File: config.mk
export PLATFORM = asap7
export DESIGN_NAME = my_addsub_seq
export DESIGN_NICKNAME = d
export VERILOG_FILES = /design/src/rtl/my_addsub_seq.sv
export SDC_FILE = /design/constraint.sdc
export NUM_CORES = 1
export LEC_CHECK = 0
export ABC_AREA = 1
export BUFFER_PORTS_ARGS = -buffer_cell BUFx2_ASAP7_75t_R
export CORE_MARGIN = 0.75
export CORE_UTILIZATION = 48
export CORNER = TC
export CTS_CLUSTER_SIZE = 8
export DETAILED_ROUTE_END_ITERATION = 7
export PLACE_DENSITY = 0.74
export SKIP_CTS_REPAIR_TIMING = 1
export SYNTH_ARGS = -nofsm -noshare
export SYNTH_HDL_FRONTEND = slang
export SYNTH_SLANG_ARGS = --single-unit
File: constraint.sdc
# times in ps, capacitances in fF
create_clock -name clk -period 746 [get_ports clk]
set_clock_uncertainty 10 [all_clocks]
set_input_delay 74.6 -clock clk [delete_from_list [all_inputs] [get_ports clk]]
set_output_delay 74.6 -clock clk [all_outputs]
set_load 0.5 [all_outputs]
File: src/rtl/my_addsub_seq.sv
// Multi-cycle adder/subtractor: CHUNK bits per clock, LSB chunk first, with a
// registered carry between chunks and valid/ready handshakes on both sides.
module my_addsub_seq #(
  parameter int WIDTH = 16,
  parameter int CHUNK = 4
) (
  input  logic             clk,
  input  logic             rst_n,
  input  logic             in_valid,
  output logic             in_ready,
  input  logic [WIDTH-1:0] a,
  input  logic [WIDTH-1:0] b,
  input  logic             sub,
  input  logic             cin,
  output logic             out_valid,
  input  logic             out_ready,
  output logic [WIDTH-1:0] sum,
  output logic             cout,
  output logic             ovf
);

  localparam int NCHUNK = WIDTH / CHUNK;
  localparam int CW     = $clog2(NCHUNK) + 1;
  localparam logic [CW-1:0] LAST = CW'(NCHUNK - 1);

  generate
    if ((CHUNK < 1) || (WIDTH % CHUNK != 0)) begin : g_bad_chunk
      $error("my_addsub_seq: WIDTH (%0d) must be a multiple of CHUNK (%0d)", WIDTH, CHUNK);
    end
  endgenerate

  // Handshake contract: a transfer happens on a rising edge where valid && ready.
  // in_ready is high only in IDLE, out_valid only in DONE; valid is never queued.
  typedef enum logic [1:0] {
    IDLE = 2'd0,
    RUN  = 2'd1,
    DONE = 2'd2
  } state_t;

  state_t          state;
  logic [WIDTH-1:0] a_sh;
  logic [WIDTH-1:0] b_sh;
  logic            carry;
  logic [CW-1:0]   cnt;

  logic [CHUNK-1:0] ca;
  logic [CHUNK-1:0] cb;
  logic [CHUNK:0]   csum;
  logic             msb_cin;
  logic [WIDTH-1:0] sum_next;

  // Operands shift down each cycle so the current chunk is always in the low
  // bits; results shift in from the top and land in place after NCHUNK steps.
  always_comb begin
    ca       = a_sh[CHUNK-1:0];
    cb       = b_sh[CHUNK-1:0];
    csum     = {1'b0, ca} + {1'b0, cb} + {{CHUNK{1'b0}}, carry};
    msb_cin  = ca[CHUNK-1] ^ cb[CHUNK-1] ^ csum[CHUNK-1];
    sum_next = (sum >> CHUNK) | (WIDTH'(csum[CHUNK-1:0]) << (WIDTH - CHUNK));
  end

  always_ff @(posedge clk or negedge rst_n) begin
    if (!rst_n) begin
      state     <= IDLE;
      in_ready  <= 1'b1;
      out_valid <= 1'b0;
      sum       <= '0;
      cout      <= 1'b0;
      ovf       <= 1'b0;
      a_sh      <= '0;
      b_sh      <= '0;
      carry     <= 1'b0;
      cnt       <= '0;
    end else begin
      case (state)
        IDLE: begin
          if (in_valid) begin
            // Subtraction is a + ~b + ~borrow, so fold the inversion in here.
            a_sh     <= a;
            b_sh     <= b ^ {WIDTH{sub}};
            carry    <= cin ^ sub;
            cnt      <= '0;
            in_ready <= 1'b0;
            state    <= RUN;
          end
        end
        RUN: begin
          a_sh  <= a_sh >> CHUNK;
          b_sh  <= b_sh >> CHUNK;
          carry <= csum[CHUNK];
          sum   <= sum_next;
          cnt   <= cnt + CW'(1);
          if (cnt == LAST) begin
            cout      <= csum[CHUNK];
            ovf       <= msb_cin ^ csum[CHUNK];
            out_valid <= 1'b1;
            state     <= DONE;
          end
        end
        DONE: begin
          if (out_ready) begin
            out_valid <= 1'b0;
            in_ready  <= 1'b1;
            state     <= IDLE;
          end
        end
        default: begin
          out_valid <= 1'b0;
          in_ready  <= 1'b1;
          state     <= IDLE;
        end
      endcase
    end
  end

endmodule
==> flow_metrics.tcl, run 1 <==
set metrics [dict create \
    report.final.slew_viol_count 0 \
    vias_per_cell 5.926 \
    arrival_ps 437 \
    num_rows 35 \
    remaining_drc_errors 0 \
    coreArea_um2 90.83 \
    antenna_left 0 \
    wl_m3_um 364 \
    insertion_delay_ps 63 \
    startpoint_type "flip-flop" \
    cts_buffers 9 \
    relSlewSlack 0.2726 \
    final_nets 454 \
    worst_path_most_repeated_cell "NOR2x1" \
    num_vias 2892 \
    yosysSeqAreaShare 0.4898 \
    power.switching_mw 0.2082 \
    yosysWarnings 1 \
    grt_pass1_vias 2911 \
    drt_iter0_drc 79 \
    critPathMaxFanout 46 \
    p_seq_frac 0.361 \
    maxCapViolCount 0 \
    cts_tree "built" \
    wire_per_inst_um 1.494 \
    worstPathRequired_ps 781 \
    grt.total_usage 0.07802 \
    crit_path_end_kind "flip-flop" \
    numPortBuffers 57 \
    synth_cell_type_count 26 \
    setup_violations 0 \
    grt_pass1_wl_mm 1.253 \
    hold_violations 0 \
    period_minus_slack_ps 402.1 \
    fillCellCount 524 \
    comb_power_share 0.508 \
    dr.max_layer_used "M5" \
    rsz0062_at_grt "false" \
    clock-sinks 58 \
    die-width_um 11.17 \
    worst_pin_slew_ps 232.8 \
    num_antenna_cells 0 \
    setup_tns_ps 0 \
    critical_path_class "reg -> reg" \
    post-route-period-util 0.5390 \
    p_sw_frac 0.4147 \
    wl_m4_um 63 \
    avgSynthCellArea_um2 0.1477 \
    die_h_um 11.17 \
    synth_seq_cells 58 \
    boundaryPins 58 \
    min_path_type "in -> reg" \
    power.leakage_nw 31.22 \
    final_cell_mix "BUFx2 (67), DFFASRHQNx1 (58), TIEHIx1 (58)" \
    start_util 0.4942 \
    globalplace.congestion 0.5396 \
    grt-ovfl-total 0 \
    htree_levels 3 \
    area_growth_syn_to_layout_pct 19.45 \
    drive_gt1_frac 0.2488 \
    synth_cells 304 \
    p_clk_frac 0.130 \
    wl_m2_um 280 \
    status "completed" \
    wirelength_um 729 \
    drtPass1Iterations 3 \
    root_buffer "BUFx2" \
    path_clk_slew_ps 30 \
    layout_commonest_cell "BUFx2" \
    path_cells "INVx2 -> NOR2x2 -> INVx3 -> NOR3x1 -> NOR2x1 -> NOR2x1 -> NOR2x1" \
    grt_max_degree 59 \
    syn_area_um2 44.89 \
    design_area_um2 53.63 \
    slowest_stage "INVx3" \
    max_stage_delay_ps 96 \
    peakVddDrop_v 0.004158 \
    p_per_area_nw_per_um2 9360 \
    register_area_um2 21.99 \
    fmax_ghz 2.487 \
    cts_max_path_buffers 2 \
    p_int_mw 0.2937 \
    multi_input_area_um2 19.33 \
    place_hpwl_um 531.8 \
    placed_area_um2 52.08 \
    fp.dieArea_um2 124.8 \
]
logic make-up after synthesis:
kind of cell,synth area share
other,0.0009743
flip-flops,0.4898
adder cells (fa/ha/maj),0.01364
AND/OR/NAND/NOR,0.1543
buffers and inverters,0.07860
XOR/XNOR,0.06073
AO/OA/AOI/OAI,0.2020
area by class of cell:
class,instances,area share
clock inverters,3,0.004350
inverters,43,0.03616
tie cells,58,0.04731
multi-input cells,185,0.3605
clock buffers,13,0.02447
well taps,70,0.03806
flip-flops and latches,58,0.4100
repair buffers,58,0.07912
power groups by stage:
stage / Combinational [mW] / Sequential [mW] / Clock (mW)
final: 0.255 / 0.181 / 0.0654
after global routing: 0.271 / 0.185 / 0.0694
after CTS: 0.257 / 0.182 / 0.0656
after detailed placement: 0.256 / 0.184 / 0
after global placement: 0.252 / 0.184 / 0
after floorplan: 0.234 / 0.179 / 0
through the flow:
step                utilization  total power, mW  setup WS [ps]  std cells  hold slack [ps]
floorplan                     -           0.4132          429.8        361            37.93
global placement         0.5734           0.4356          349.3        472            47.54
detailed placement       0.5734           0.4403          341.6        472            47.91
CTS                      0.5904           0.5039          336.7        488            19.76
global route             0.5904           0.5247          322.4        488            13.76
finish                   0.5904           0.5019          343.9        488            20.76
path summary, 6_finish.rpt:
check	to	slack [ps]	from	depth (start not counted)
min in group asynchronous	a_sh[13]$_DFFE_PN0P_	37	rst_n	2
max	ovf$_DFFE_PN0P_	344	state[1]$_DFFE_PN0P_	7
min reg2reg	in_ready$_DFFE_PN1P_	46	in_ready$_DFFE_PN1P_	1
max reg2reg	ovf$_DFFE_PN0P_	344	state[1]$_DFFE_PN0P_	7
min	a_sh[14]$_DFFE_PN0P_	21	a[14]	2
max in group asynchronous	in_ready$_DFFE_PN1P_	599	rst_n	2
Yosys cell counts, drive strengths merged:
| library cell | number | area share |
|---|---|---|
| AO21 | 58 | 0.11 |
| DFFASRHQN | 58 | 0.49 |
| NOR2 | 58 | 0.11 |
| INV | 43 | 0.043 |
| BUF | 17 | 0.035 |
| XOR2 | 16 | 0.057 |
| OAI22 | 13 | 0.042 |
| AO32 | 7 | 0.018 |
| AND2 | 5 | 0.0097 |
| AND3 | 5 | 0.0097 |
| AOI21 | 5 | 0.013 |
| NAND2 | 4 | 0.0078 |
| OAI21 | 4 | 0.010 |
| FA | 3 | 0.014 |
| NOR3 | 3 | 0.011 |
| OA21 | 2 | 0.0045 |
| OR3 | 1 | 0.0019 |
| TIEHI | 1 | 0.00097 |
| XNOR2 | 1 | 0.0036 |
critical path, delay by kind of cell (launching register included):
| family | cells | cell delay (ps) |
|---|---|---|
| DFF | 1 | 87 |
| and+or+nand+nor | 5 | 160 |
| buffers and inverters | 2 | 121 |
layer usage:
layer  up-vias  GRT usage
M3         126     0.1552
M7           -          0
M1        1133          -
M6           0          0
M5           0    0.02633
M2        1601     0.1717
M4          32    0.03088
state kept, by name, summed over array words and instances (netlist names), 2 cells and up:
name / count
a_sh: 16
b_sh: 16
cnt: 3
state: 2
sum: 16
No activity file was read; power rests on OpenSTA's default activity.
==> inputs of run 2 (changes only) <==
--- a/config.mk
+++ b/config.mk
@@ -12,7 +12,7 @@
 export CORNER = TC
 export CTS_CLUSTER_SIZE = 8
 export DETAILED_ROUTE_END_ITERATION = 7
-export PLACE_DENSITY = 0.74
+export PLACE_DENSITY = 0.77
 export SKIP_CTS_REPAIR_TIMING = 1
 export SYNTH_ARGS = -nofsm -noshare
 export SYNTH_HDL_FRONTEND = slang
==> constraint.sdc (replaced) <==
# times in ps, capacitances in fF
create_clock -name clk -period 350 [get_ports clk]
set_clock_uncertainty 10 [all_clocks]
set_input_delay 35 -clock clk [delete_from_list [all_inputs] [get_ports clk]]
set_output_delay 35 -clock clk [all_outputs]
set_load 0.5 [all_outputs]
==> run 2 against run 1 <==
Die area is the same; sequential power grew 110%; first-iteration DRC count shrank 41%; via count grew 7.3%; critical path depth grew 4; critical path type unchanged; largest cell class unchanged.
==> flow_metrics.tcl, run 2 (synthesis results as in run 1) <==
set metrics [dict create \
    insertion_delay_ps 62 \
    drtPass1Iterations 2 \
    clock-sinks 58 \
    holdPathEnd "b_sh[15]$_DFFE_PN0P_" \
    numPortBuffers 57 \
    hp-start "b[15]" \
    path_depth 11 \
    cts_tree "built" \
    root_buffer "BUFx2" \
    cts_max_path_buffers 2 \
    boundaryPins 58 \
    die_h_um 11.17 \
    grt.total_usage 0.07944 \
    vias_per_cell 5.755 \
    wirelength_um 790 \
    max_stage_delay_ps 68 \
    slowest_stage "DFFASRHQNx1" \
    reg_top3 "a_sh (16), b_sh (16), sum (16)" \
    post-route-period-util 0.9525 \
    coreArea_um2 90.83 \
    peakVddDrop_v 0.006549 \
    wire_per_inst_um 1.466 \
    rrSetupSlack_ps 17 \
    placed_area_um2 52.55 \
    path_clk_slew_ps 33 \
    crit_path_end_kind "flip-flop" \
    setup_tns_ps 0 \
    place_hpwl_um 554.8 \
    globalplace.congestion 0.5534 \
    power.leakage_nw 35.66 \
    report.final.slew_viol_count 0 \
    area_growth_syn_to_layout_pct 28.55 \
    r2r-start "b_sh[0]$_DFFE_PN0P_" \
    finalCoreUtilization 0.6353 \
    crit_family "buffers and inverters" \
    period_minus_slack_ps 333.4 \
    remaining_drc_errors 0 \
    register_area_um2 21.99 \
    grt-ovfl-total 0 \
    drt_iter0_drc 47 \
    antenna_left 0 \
    multi_input_area_um2 19.33 \
    grt_pass1_vias 2928 \
    final_cell_mix "BUFx2 (111), DFFASRHQNx1 (58), TIEHIx1 (58)" \
    worstPathRequired_ps 384 \
    num_antenna_cells 0 \
    setup_violations 0 \
    worst_pin_slew_ps 128.2 \
    drive_gt1_frac 0.3305 \
    htree_levels 3 \
    p_per_area_nw_per_um2 19260 \
    critPathMaxFanout 3 \
    holdPathStages 3 \
    path_cells "INVx1 -> FAx1 -> INVx1 -> FAx1 -> BUFx3 -> AOI21x1 -> INVx1 -> AOI21x1 -> NOR2x1 -> NOR2x1 -> NOR2x1" \
    startpoint_type "flip-flop" \
    status "completed" \
    r2r-end "ovf$_DFFE_PN0P_" \
    start_util 0.4942 \
    hold_violations 0 \
    grt_max_degree 36 \
    num_vias 3102 \
    design_area_um2 57.71 \
    cp_num_buf_inv 4 \
    grt_pass1_wl_mm 1.275 \
    min_path_type "in -> reg" \
    final_nets 505 \
    critical_path_class "reg -> reg" \
    die-width_um 11.17 \
    num_rows 35 \
    fillCellCount 483 \
    rr_worst_depth 11 \
    fmax_ghz 3.000 \
    fp.dieArea_um2 124.8 \
    arrival_ps 367 \
    cts_buffers 9 \
    maxCapViolCount 0 \
    layout_commonest_cell "BUFx2" \
    rsz0062_at_grt "false" \
    relSlewSlack 0.5992 \
]
run 2: worst register-to-register path, stage delays in order, from the launching register on:
cell and delay (ps):
DFFASRHQNx1 68, INVx1 19, FAx1 26, INVx1 18
FAx1 48, BUFx3 33, AOI21x1 9, INVx1 14
AOI21x1 20, NOR2x1 22, NOR2x1 17, NOR2x1 11
run 2: routing by layer:
metal	share of wire	track usage	wire length, µm	vias to the layer above
M1	-	-	-	1235
M2	0.37	0.1736	294	1658
M3	0.51	0.1610	400	180
M4	0.097	0.03153	77	29
M5	0.022	0.02431	17	0
M6	0	0	0	0
M7	0	0	0	-
run 2: area by class of cell:
| class | instances | area share |
|---|---|---|
| sequential | 58 | 0.3810 |
| timing repair buffer | 109 | 0.1417 |
| clock buffer | 14 | 0.02628 |
| inverter | 43 | 0.03360 |
| tap | 70 | 0.03537 |
| tie | 58 | 0.04396 |
| clock inverter | 2 | 0.003032 |
| multi-input combinational | 185 | 0.3350 |
run 2: through the flow:
stage                     total power [mW]  instances  hold WS (ps)  setup WS (ps)
after floorplan                     0.8806        361        -1.668          33.83
after global placement              0.9346        476         46.99          22.28
after detailed placement            0.9464        476         47.25          12.14
after CTS                            1.093        492        -21.28          4.650
after global routing                 1.161        539       0.09234         0.1645
final                                1.112        539         6.211          16.63
run 2: worst max-delay path by stage:
stage                                    from         endpoint  slack (ps)
after floorplan           b_sh[0]$_DFFE_PN0P_  ovf$_DFFE_PN0P_          34
after global placement    b_sh[0]$_DFFE_PN0P_  ovf$_DFFE_PN0P_          22
after detailed placement  b_sh[0]$_DFFE_PN0P_  ovf$_DFFE_PN0P_          12
after CTS                 b_sh[0]$_DFFE_PN0P_  ovf$_DFFE_PN0P_           5
after global routing      b_sh[0]$_DFFE_PN0P_  ovf$_DFFE_PN0P_         0.2
final                     b_sh[0]$_DFFE_PN0P_  ovf$_DFFE_PN0P_          17
run 2: power by group:
part	switching, mW	leakage, nW	total [mW]	internal [mW]
sequential	0.0714	9.68	0.387	0.315
clock	0.0728	2.05	0.149	0.0762
combinational	0.308	23.9	0.576	0.267
==> inputs of run 3 (changes only) <==
--- a/config.mk
+++ b/config.mk
@@ -5,7 +5,7 @@
 export SDC_FILE = /design/constraint.sdc
 export NUM_CORES = 1
 export LEC_CHECK = 0
-export ABC_AREA = 1
+export ABC_AREA = 0
 export BUFFER_PORTS_ARGS = -buffer_cell BUFx2_ASAP7_75t_R
 export CORE_MARGIN = 0.75
 export CORE_UTILIZATION = 48
==> constraint.sdc (replaced) <==
# times in ps, capacitances in fF
create_clock -name clk -period 350 [get_ports clk]
set_clock_uncertainty 10 [all_clocks]
set_input_delay 35 -clock clk [delete_from_list [all_inputs] [get_ports clk]]
set_output_delay 35 -clock clk [all_outputs]
set_load 10 [all_outputs]
==> run 3 against run 2 <==
Combinational power grew 24%; setup slack worse by 3.3 ps; critical path depth shrank 2; global-route usage is 0.54 points higher; sequential cell count is the same; cell area fell by 3.9%; synthesized cell count shrank 2.6%; highest routed layer unchanged; clock power decreased by 7%; non-clock buffer count decreased by 23; clock-buffer cell count fell by 1; largest cell class unchanged; power rose by 10%; register-to-register slack got worse by 3 ps; largest power group unchanged.
==> flow_metrics.tcl, run 3 <==
set metrics [dict create \
    wire_per_inst_um 1.654 \
    vias_per_cell 6.294 \
    drt_iter0_drc 87 \
    hold_violations 0 \
    coreArea_um2 91.34 \
    peakVddDrop_v 0.007460 \
    yosysSeqAreaShare 0.4871 \
    die_h_um 11.20 \
    synth_cells 296 \
    grt_pass1_vias 3098 \
    pre_cts_slack_ps 19.05 \
    place_inst 463 \
    grt_pass1_wl_mm 1.362 \
    placed_area_um2 52.17 \
    rsz0062_at_grt "false" \
    clock-sinks 58 \
    final_nets 469 \
    status "completed" \
    numPortBuffers 57 \
    grt_max_degree 34 \
    startpoint_type "flip-flop" \
    min_path_type "in -> reg" \
    critPathMaxFanout 2 \
    setup_tns_ps 0 \
    cts_buffers 9 \
    htree_levels 3 \
    num_rows 35 \
    cts_tree "built" \
    path_clk_slew_ps 31 \
    insertion_delay_ps 62 \
    num_antenna_cells 0 \
    critical_path_class "reg -> reg" \
    rrSetupSlack_ps 13 \
    register_area_um2 21.99 \
    layoutNonFillerInstCount 503 \
    boundaryPins 58 \
    num_vias 3166 \
    synth_top_area_cell "DFFASRHQNx1" \
    final_cell_mix "BUFx2 (91), DFFASRHQNx1 (58), TIEHIx1 (58)" \
    relSlewSlack 0.6163 \
    synthTopCellsByCount "DFFASRHQNx1 (58), INVx1 (57), OR3x1 (25)" \
    p_per_area_nw_per_um2 22130 \
    drtPass1Iterations 4 \
    yosysWarnings 1 \
    remaining_drc_errors 0 \
    synth_cell_type_count 29 \
    fillCellCount 466 \
    drive_gt1_frac 0.4088 \
    total_power_mw 1.227 \
    cts_max_path_buffers 2 \
    design_area_um2 55.46 \
    layout_commonest_cell "BUFx2" \
    synth_most_common_cell "DFFASRHQNx1" \
    die-width_um 11.20 \
    synth_area_leaders "DFFASRHQNx1 (49%), XOR2x2 (6.0%), INVx1 (5.5%)" \
    setup_violations 0 \
    ys.flop_type "DFFASRHQNx1" \
    fin_ws_ps 13.30 \
    crit_path_end_kind "flip-flop" \
    power.leakage_nw 33.92 \
    grt.total_usage 0.08484 \
    postSynth.asyncResetShare 1.000 \
    multi_input_area_um2 18.28 \
    fmax_ghz 2.970 \
    maxCapViolCount 0 \
    area_growth_syn_to_layout_pct 22.87 \
    reg_top3 "a_sh (16), b_sh (16), sum (16)" \
    root_buffer "BUFx2" \
    antenna_left 0 \
    avgSynthCellArea_um2 0.1525 \
    place_hpwl_um 573.8 \
    fp.dieArea_um2 125.4 \
    report.final.slew_viol_count 0 \
    synth_seq_cells 58 \
    period_minus_slack_ps 336.7 \
    worstPathRequired_ps 385 \
    syn_area_um2 45.14 \
    synth_top_area_share 0.4871 \
    post-route-period-util 0.9620 \
    arrival_ps 371 \
    worst_pin_slew_ps 122.8 \
    wirelength_um 832 \
    start_util 0.4942 \
    globalplace.congestion 0.5723 \
    grt-ovfl-total 0 \
]
-- run 3: changes by cell type in the layout (fill, tap and decap cells not counted), moves of 13 or more --
cell     delta
BUFx2      -20
AO21x1     -48
OR3x1      +24
NOR2x1     -54
OAI22x1    -13
INVx1      +17
OA21x2     +16
AO22x2     +14
-- run 3: through the flow --
| stage | hold WS [ps] | util |
|---|---|---|
| 3_3_place_gp | 46.40 | 0.5711 |
| 2_1_floorplan | -1.668 | - |
| 4_1_cts | -19.16 | 0.5880 |
| 3_5_place_dp | 47.34 | 0.5711 |
| 6_report | 4.962 | 0.6072 |
| 5_1_grt | 0.2429 | 0.6072 |
-- run 3: metal layers --
metal	vias up	wire [µm]	share of wire	global-route usage
M7	-	0	0	0
M3	183	433	0.52	0.1750
M6	0	0	0	0
M5	0	22	0.026	0.02667
M2	1760	299	0.36	0.1874
M1	1184	-	-	-
M4	39	77	0.093	0.02633
-- run 3: kinds of logic (layout without fill, tap and decap cells) --
| logic type | Yosys count | count (layout) | synth area share |
|---|---|---|---|
| simple gates | 43 | 43 | 0.08430 |
| buf+inv | 81 | 161 | 0.1069 |
| compound gates | 88 | 88 | 0.2303 |
| other cells | 1 | 58 | 0.0009690 |
| xor+xnor | 20 | 20 | 0.07106 |
| fa+ha+maj | 5 | 5 | 0.01938 |
| flops | 58 | 58 | 0.4871 |
-- run 3: path summary, 6_finish.rpt --
path,from,to,cells after the start
max,a_sh[0]$_DFFE_PN0P_,sum[15]$_DFFE_PN0P_,9
max reg2reg,a_sh[0]$_DFFE_PN0P_,sum[15]$_DFFE_PN0P_,9
max in group asynchronous,rst_n,a_sh[12]$_DFFE_PN0P_,5
min reg2reg,a_sh[9]$_DFFE_PN0P_,a_sh[9]$_DFFE_PN0P_,1
min in group asynchronous,rst_n,a_sh[6]$_DFFE_PN0P_,4
min,a[15],a_sh[15]$_DFFE_PN0P_,3
-- run 3: final cells by class --
cell class,count,share of cell area
clock buffers,13,0.02366
clock inverters,3,0.004206
inverters,59,0.04811
multi-input cells,156,0.3297
flip-flops and latches,58,0.3964
well taps,70,0.03680
tie cells,58,0.04574
repair buffers,86,0.1154
-- run 3: power breakdown --
part | total (mW) | internal, mW | switching (mW)
clock | 0.139 | 0.0653 | 0.0739
sequential | 0.374 | 0.318 | 0.0559
combinational | 0.714 | 0.308 | 0.406
-- run 3: worst max-delay path: stages (launching register included) --
cell,delay [ps]
DFFASRHQNx1,70
INVx1,21
FAx1,19
INVx1,17
FAx1,31
FAx1,44
XNOR2x2,45
XNOR2x2,28
AND2x2,19
AO21x1,15
